`src/rtl/ann_neuron_mac.sv`:
```
// rtl/ann_neuron_mac.sv - single-neuron signed 8x8 MAC with bias, rescale, ReLU and saturation
module ann_neuron_mac #(
    parameter int N_INPUTS = 4,
    parameter int ACC_W    = 20,
    parameter int SHIFT    = 4
) (
    input  logic              clk,
    input  logic              rst,
    input  logic              in_valid,
    output logic              in_ready,
    input  logic signed [7:0] x_in,
    input  logic signed [7:0] w_in,
    input  logic              bias_load,
    input  logic signed [7:0] bias_in,
    output logic              out_valid,
    input  logic              out_ready,
    output logic [7:0]        y_out,
    output logic              busy
);

    localparam int CNT_W = (N_INPUTS > 1) ? $clog2(N_INPUTS) : 1;
    localparam logic [CNT_W-1:0] LAST = CNT_W'(N_INPUTS - 1);

    typedef enum logic [1:0] {
        ACCUM  = 2'd0,
        FINAL  = 2'd1,
        OUTPUT = 2'd2
    } state_t;

    state_t                   state;
    logic signed [ACC_W-1:0]  acc;
    logic        [CNT_W-1:0]  count;
    logic signed [7:0]        bias;

    logic signed [15:0]       product;
    logic signed [ACC_W-1:0]  product_ext;
    logic signed [ACC_W-1:0]  bias_ext;
    logic signed [ACC_W-1:0]  biased;
    logic signed [ACC_W-1:0]  scaled;
    logic        [7:0]        activation;

    assign product     = x_in * w_in;
    assign product_ext = {{(ACC_W-16){product[15]}}, product};

    // Bias is pre-scaled so that after the shift it lands in activation units.
    assign bias_ext    = {{(ACC_W-8){bias[7]}}, bias};
    assign biased      = acc + (bias_ext <<< SHIFT);
    assign scaled      = biased >>> SHIFT;

    always_comb begin
        activation = 8'd0;
        if (scaled[ACC_W-1])
            activation = 8'd0;
        else if (|scaled[ACC_W-2:7])
            activation = 8'd127;
        else
            activation = {1'b0, scaled[6:0]};
    end

    assign in_ready = (state == ACCUM);
    assign busy     = (state != ACCUM) || (count != '0);

    always_ff @(posedge clk) begin
        if (rst) begin
            state     <= ACCUM;
            acc       <= '0;
            count     <= '0;
            bias      <= '0;
            out_valid <= 1'b0;
            y_out     <= 8'd0;
        end else begin
            // Bias update is independent of the state; FINAL reads the old value.
            if (bias_load)
                bias <= bias_in;

            case (state)
                ACCUM: begin
                    if (in_valid) begin
                        acc <= acc + product_ext;
                        if (count == LAST) begin
                            count <= '0;
                            state <= FINAL;
                        end else begin
                            count <= count + 1'b1;
                        end
                    end
                end
                FINAL: begin
                    y_out     <= activation;
                    out_valid <= 1'b1;
                    state     <= OUTPUT;
                end
                OUTPUT: begin
                    if (out_ready) begin
                        out_valid <= 1'b0;
                        acc       <= '0;
                        state     <= ACCUM;
                    end
                end
                default: begin
                    state <= ACCUM;
                end
            endcase
        end
    end

endmodule

```
`config.mk`:
```
export PLATFORM = ihp-sg13g2
export DESIGN_NAME = ann_neuron_mac
export DESIGN_NICKNAME = d
export VERILOG_FILES = /design/src/rtl/ann_neuron_mac.sv
export SDC_FILE = /design/constraint.sdc
export NUM_CORES = 1
export LEC_CHECK = 0
export ABC_AREA = 1
export BUFFER_PORTS_ARGS = -buffer_cell sg13g2_buf_2
export CORE_AREA = 24 24 175 216
export CTS_BUF_LIST = sg13g2_buf_8
export CTS_CLUSTER_DIAMETER = 60
export DETAILED_ROUTE_END_ITERATION = 10
export DIE_AREA = 0 0 199 240
export PLACE_DENSITY = 0.64
export SKIP_LAST_GASP = 1
export SLEW_MARGIN = 20
export SYNTH_ARGS = -nofsm -noshare
export SYNTH_HDL_FRONTEND = slang
export SYNTH_SLANG_ARGS = --single-unit
```
`constraint.sdc`:
```
create_clock -name clk -period 8.1 [get_ports clk]
set_input_delay 0.405 -clock clk [delete_from_list [all_inputs] [get_ports clk]]
set_output_delay 0.405 -clock clk [all_outputs]
set_load 0.1 [all_outputs]
```
==> results of run 1 <==
-- cells in the mapped netlist (15+ instances only) --
library cell,number
a21oi_1,75
and2_1,15
buf_8,15
dfrbpq_1,40
inv_1,140
nand2_1,173
nand2_2,35
nand2b_1,22
nand3_1,67
nor2_1,91
nor2b_1,20
o21ai_1,70
xnor2_1,120
xor2_1,56
-- layout make-up --
class | instances | area (µm²)
fillers | 1943 | 16840
multi-input cells | 790 | 7844
flip-flops and latches | 40 | 1960
inverters | 145 | 816.5
repair buffers | 62 | 518.9
tie cells | 41 | 297.6
clock buffers | 9 | 212.3
-- flip-flops by register name, summed over array words and instances (netlist names) --
name	count
acc	20
bias	8
state	2
y_out	7
count	2
out_valid	1
-- metrics by stage --
| stage | std cells | util | worst slack, ns | hold slack [ns] | total power, mW |
|---|---|---|---|---|---|
| floorplan | 1048 | - | 5.267 | 0.2614 | 1.314 |
| global placement | 1078 | 0.4015 | 4.776 | 0.2721 | 1.428 |
| detailed placement | 1078 | 0.4015 | 4.774 | 0.2840 | 1.450 |
| CTS | 1087 | 0.4089 | 4.946 | 0.2911 | 1.583 |
| global route | 1087 | 0.4089 | 4.567 | 0.3214 | 1.735 |
| finish | 1087 | 0.4089 | 4.934 | 0.2859 | 1.575 |
-- power by group --
part           switching (mW)  total, mW  internal [mW]
clock network          0.0488      0.131         0.0814
logic                   0.621       1.11          0.488
registers              0.0172      0.334          0.317
total                   0.687       1.57          0.887
-- per-layer routing --
layer / share of wire / GRT usage / vias up / wire length, µm
Metal1: - / - / 3300 / -
Metal2: 0.54 / 0.1270 / 2329 / 9738
Metal3: 0.45 / 0.08667 / 37 / 8115
Metal4: 0.014 / 0 / 0 / 259
Metal5: 0 / 0 / - / 0
-- cell families after synthesis --
group / Yosys count
AOI/OAI and AO/OA: 169
DFF: 40
other: 2
xor gates and xnor gates: 176
buffers and inverters: 177
and+or+nand+nor: 445
-- how the worst min path moves through the flow --
stage | slack, ns | from | end
floorplan | 0.26 | acc[0] | acc[0]
global placement | 0.27 | acc[0] | acc[0]
detailed placement | 0.28 | acc[0] | acc[0]
CTS | 0.29 | acc[0] | acc[0]
global route | 0.32 | acc[0] | acc[0]
finish | 0.29 | acc[0] | acc[0]
-- critical path: stages --
cell	delay, ns
buf_2	0.08
buf_1	0.16
a21oi_1	0.10
o21ai_1	0.07
buf_1	0.20
buf_1	0.22
buf_1	0.23
xnor2_1	0.16
xnor2_1	0.14
xor2_1	0.17
xnor2_1	0.14
xor2_1	0.18
xnor2_1	0.14
xor2_1	0.15
nor2_1	0.08
nand2b_1	0.12
nor2_1	0.07
nand2_1	0.06
nand2_1	0.06
nand2_2	0.06
nand2_2	0.04
nand2_1	0.04
nand2_1	0.03
nand3_1	0.06
nand2_1	0.04
==> results.toml, run 1 <==
[clock_tree]
cts_root_buf = "buf_8"
cts_setup_buffers = 0
postCtsHoldBufs = 0
cts_tree = "done"
cts.sinks = 40
clk_pin_slew_ns = 0.03
htreeDepth = 3
cts_repair_resize_count = 0
cts_inserted_buffers = 9
clockBufferDepth = 2
insertion_delay_ns = 0.17

[global_route]
overflow = 0
grt_first_pass_wirelength_mm = 31.03
grt_max_degree = 9
grt_pass1_vias = 5676
grt_use_total = 0.05246
grt_antenna_before_repair = 0

[sta]
fin_skew_ns = 0.002944
drv_fanout = 0
maxSlewViolCount = 0
fin_crit_sh = 0.3909
fmax_ghz = 0.3158
period_needed_ns = 3.166
rsz0062_at_grt = "false"
worst_pin_slew_ns = 0.3432
relSlewSlack = 0.8631
finalSetupTns_ns = 0
setup_viol = 0
hold_viol = 0

[worst_setup_path]
r2r_setup_slack_ns = 5.26
cp-endpoint = "acc[19]"
startpoint_type = "input port"
path_class = "in2reg"
cp-end-kind = "register"
arrival_ns = 3.22
rr_worst_depth = 26
crit_path_start = "w_in[0]"
reg2reg_to = "y_out[0]"
path_max_fanout = 8
crit_required_ns = 8.15
r2r_start = "bias[1]"

[drt]
routed_via_density = 5.213
dr.first_iter.drc_count = 207
dr_total_vias = 5666
drc = 0
drt-pass1-iter-count = 4
drtAntennaViolNets = 0
avgRoutedWirePerCell_um = 16.66
routed_wirelength_mm = 18.11

[run_status]
outcome = "finished clean"

[finish]
diodes = 0
mostFrequentLayoutCell = "nand2_1"
final_area_um2 = 11650
syn2layout_area_growth_pct = 3.984
final_cell_mix = "nand2_1, inv_1, xnor2_1, nor2_1, a21oi_1"
layout-drive-gt1-share = 0.08648
nNetsFinal = 1118

[synth]
yosys.area.top_type = "dfrbpq_1"
netlist.area_leader.share = 0.1749
synth_compound_area_frac = 0.1436
ys.flop_type = "dfrbpq_1"
yosys-top-cells-area = "dfrbpq_1, xnor2_1, nand2_1, xor2_1, inv_1"
ys_seq_area_frac = 0.1749
synthCells = 1009
syn_area_um2 = 11200
synth-xor-area-share = 0.2281
synth_comb_area_leader = "simple AND/OR/NAND/NOR gates"
ys_types = 34
yosysWarnings = 1
synth-seq-cells = 40
synthMuxAreaShare = 0
synth_simple_gate_area_frac = 0.3285
postSynthAreaPerCell_um2 = 11.10

[placement]
portBuffers = 38
post-dp-hpwl_mm = 16.07
dpl_cell_area_um2 = 11440
gp_congestion = 0.4992

[die]
dieArea_um2 = 47760
die_w_um = 199
core_um2 = 28490
die_y_um = 240
n_tap_cell = 0
start_util = 0.3932
io_pins = 40
rows = 50

[min_path]
min_path_cells = 2
holdCritPathClass = "reg2reg"

[power]
power_leakage_nw = 1075
power_density_nw_per_um2 = 135.2
ir_drop_mv = 3.267

[run]
drv_cap = 0
Note: power is estimated with default switching activity, not from simulation.
==> run 2: changes to the inputs <==
Clock period 8.1 ns to 3.2 ns, I/O delays scaled along.
==> results.toml, run 2 (synthesized netlist as in run 1, its figures left out) <==
[sta]
drv_fanout = 0
fin_skew_ns = 0.002224
fin_crit_sh = 0.8887
relSlewSlack = 0.8807
period_needed_ns = 2.844
setup_viol = 0
hold_viol = 0
worst_pin_slew_ns = 0.2992
maxSlewViolCount = 0
setup_slack_ns = 0.3563
fmax_ghz = 0.3517

[finish]
max_flop_register = "acc"
syn2layout_area_growth_pct = 4.988
fin_cells = 1096
diodes = 0
nNetsFinal = 1127
mostFrequentLayoutCell = "nand2_1"
layout-drive-gt1-share = 0.09398
reg_top3 = "acc: 20 flops, bias: 8 flops, y_out: 7 flops"
final_area_um2 = 11760
largest_reg_flops = 20
final_cell_mix = "nand2_1, inv_1, xnor2_1, nor2_1, a21oi_1"

[global_route]
gr-max-usage-layer = "Metal2"
grt_use_total = 0.05238
grt_use_metal3 = 0.08383
grt_first_pass_wirelength_mm = 30.52
grt_antenna_before_repair = 0
overflow = 0
grt_pass1_vias = 5562
use_metal4 = 0
grt_max_degree = 9
metal2_usage = 0.1302

[worst_setup_path]
slowest_delay_ns = 0.15
cp_common_cell = "nand2_2"
arrival_ns = 2.90
cp-end-kind = "register"
startpoint_type = "input port"
path_max_fanout = 7
path_class = "in2reg"
crit_required_ns = 3.25
worst_path_max_delay_cell = "xnor2_1"

[drt]
drt-pass1-iter-count = 4
routed_wirelength_mm = 18.43
drc = 0
avgRoutedWirePerCell_um = 16.82
routed_via_density = 5.250
dr.first_iter.drc_count = 172
metal2_length_mm = 10.19
metal4_length_um = 268
drtAntennaViolNets = 0
dr_total_vias = 5754
routed-wl-metal3_mm = 7.970

[power]
power_leakage_nw = 1076
power_density_nw_per_um2 = 341.2
pwr-share-clk = 0.081
p_int_mw = 2.257
p_switching_mw = 1.754
ir_drop_mv = 20.29
seqPwrFrac = 0.211
switching_share = 0.4372
total_power_mw = 4.013
power.share.combinational = 0.708

[clock_tree]
cts_tree = "done"
insertion_delay_ns = 0.17
cts_inserted_buffers = 9
postCtsHoldBufs = 0
cts.sinks = 40
cts_root_buf = "buf_8"
htreeDepth = 3
clockBufferDepth = 2
clk_pin_slew_ns = 0.03

[run]
drv_cap = 0

[placement]
dpl_cell_area_um2 = 11440
dpl.cell_count = 1079
portBuffers = 38
post-dp-hpwl_mm = 16.19
gp_congestion = 0.4987
pre_cts_slack_ns = 0.2001

[die]
dieArea_um2 = 47760
die_w_um = 199
n_tap_cell = 0
die_y_um = 240
start_util = 0.3932
io_pins = 40
rows = 50
core_um2 = 28490

[run_status]
outcome = "finished clean"

[min_path]
holdCritPathClass = "in2reg"
-- run 2: cell types whose count changed in the layout (fill, tap and decap cells not counted), sizes merged --
| cell | before | now |
|---|---|---|
| buf | 71 | 80 |
-- run 2: critical path: cells and delay by family --
family / cells / cell delay, ns
and+or+nand+nor: 23 / 1.69
xor gates and xnor gates: 4 / 0.49
AOI/OAI and AO/OA: 2 / 0.21
buffers and inverters: 3 / 0.33
-- run 2: timing repair --
item	in CTS	in global routing
gates resized for setup	0	8
setup endpoints to repair	0	10
setup buffers	0	8
-- run 2: area by class of cell --
| class | count | area [µm²] |
|---|---|---|
| tie | 41 | 297.6 |
| timing repair buffer | 71 | 600.6 |
| inverter | 145 | 818.3 |
| sequential | 40 | 1960 |
| fill | 1910 | 16730 |
| multi-input combinational | 790 | 7873 |
| clock buffer | 9 | 212.3 |
-- run 2: final timing paths --
kind	from	end	slack, ns	depth (start not counted)
max	w_in[0]	acc[18]	0.36	32
min	bias_in[1]	bias[1]	0.15	3
max reg2reg	acc[6]	acc[18]	0.41	29
min reg2reg	acc[0]	acc[0]	0.29	2
-- run 2: stage by stage --
step / hold slack [ns] / setup TNS [ns] / util
after floorplan: 0.2595 / 0 / -
after global placement: 0.2733 / 0 / 0.4017
after detailed placement: 0.2815 / 0 / 0.4017
after CTS: 0.1380 / 0 / 0.4092
after global routing: 0.1416 / -0.002734 / 0.4129
final: 0.1517 / 0 / 0.4129
-- run 2: power by group through the flow --
stage | clock [mW] | combinational, mW | sequential (mW)
2_1_floorplan | 0 | 2.49 | 0.840
3_3_place_gp | 0 | 2.79 | 0.851
3_5_place_dp | 0 | 2.83 | 0.853
4_1_cts | 0.335 | 2.84 | 0.848
5_1_grt | 0.352 | 3.23 | 0.854
6_report | 0.325 | 2.84 | 0.845
-- run 2: per-layer routing --
metal	up-vias	share of wire
Metal1	3323	-
Metal5	-	0.00038
Metal4	2	0.015
Metal3	71	0.43
Metal2	2358	0.55
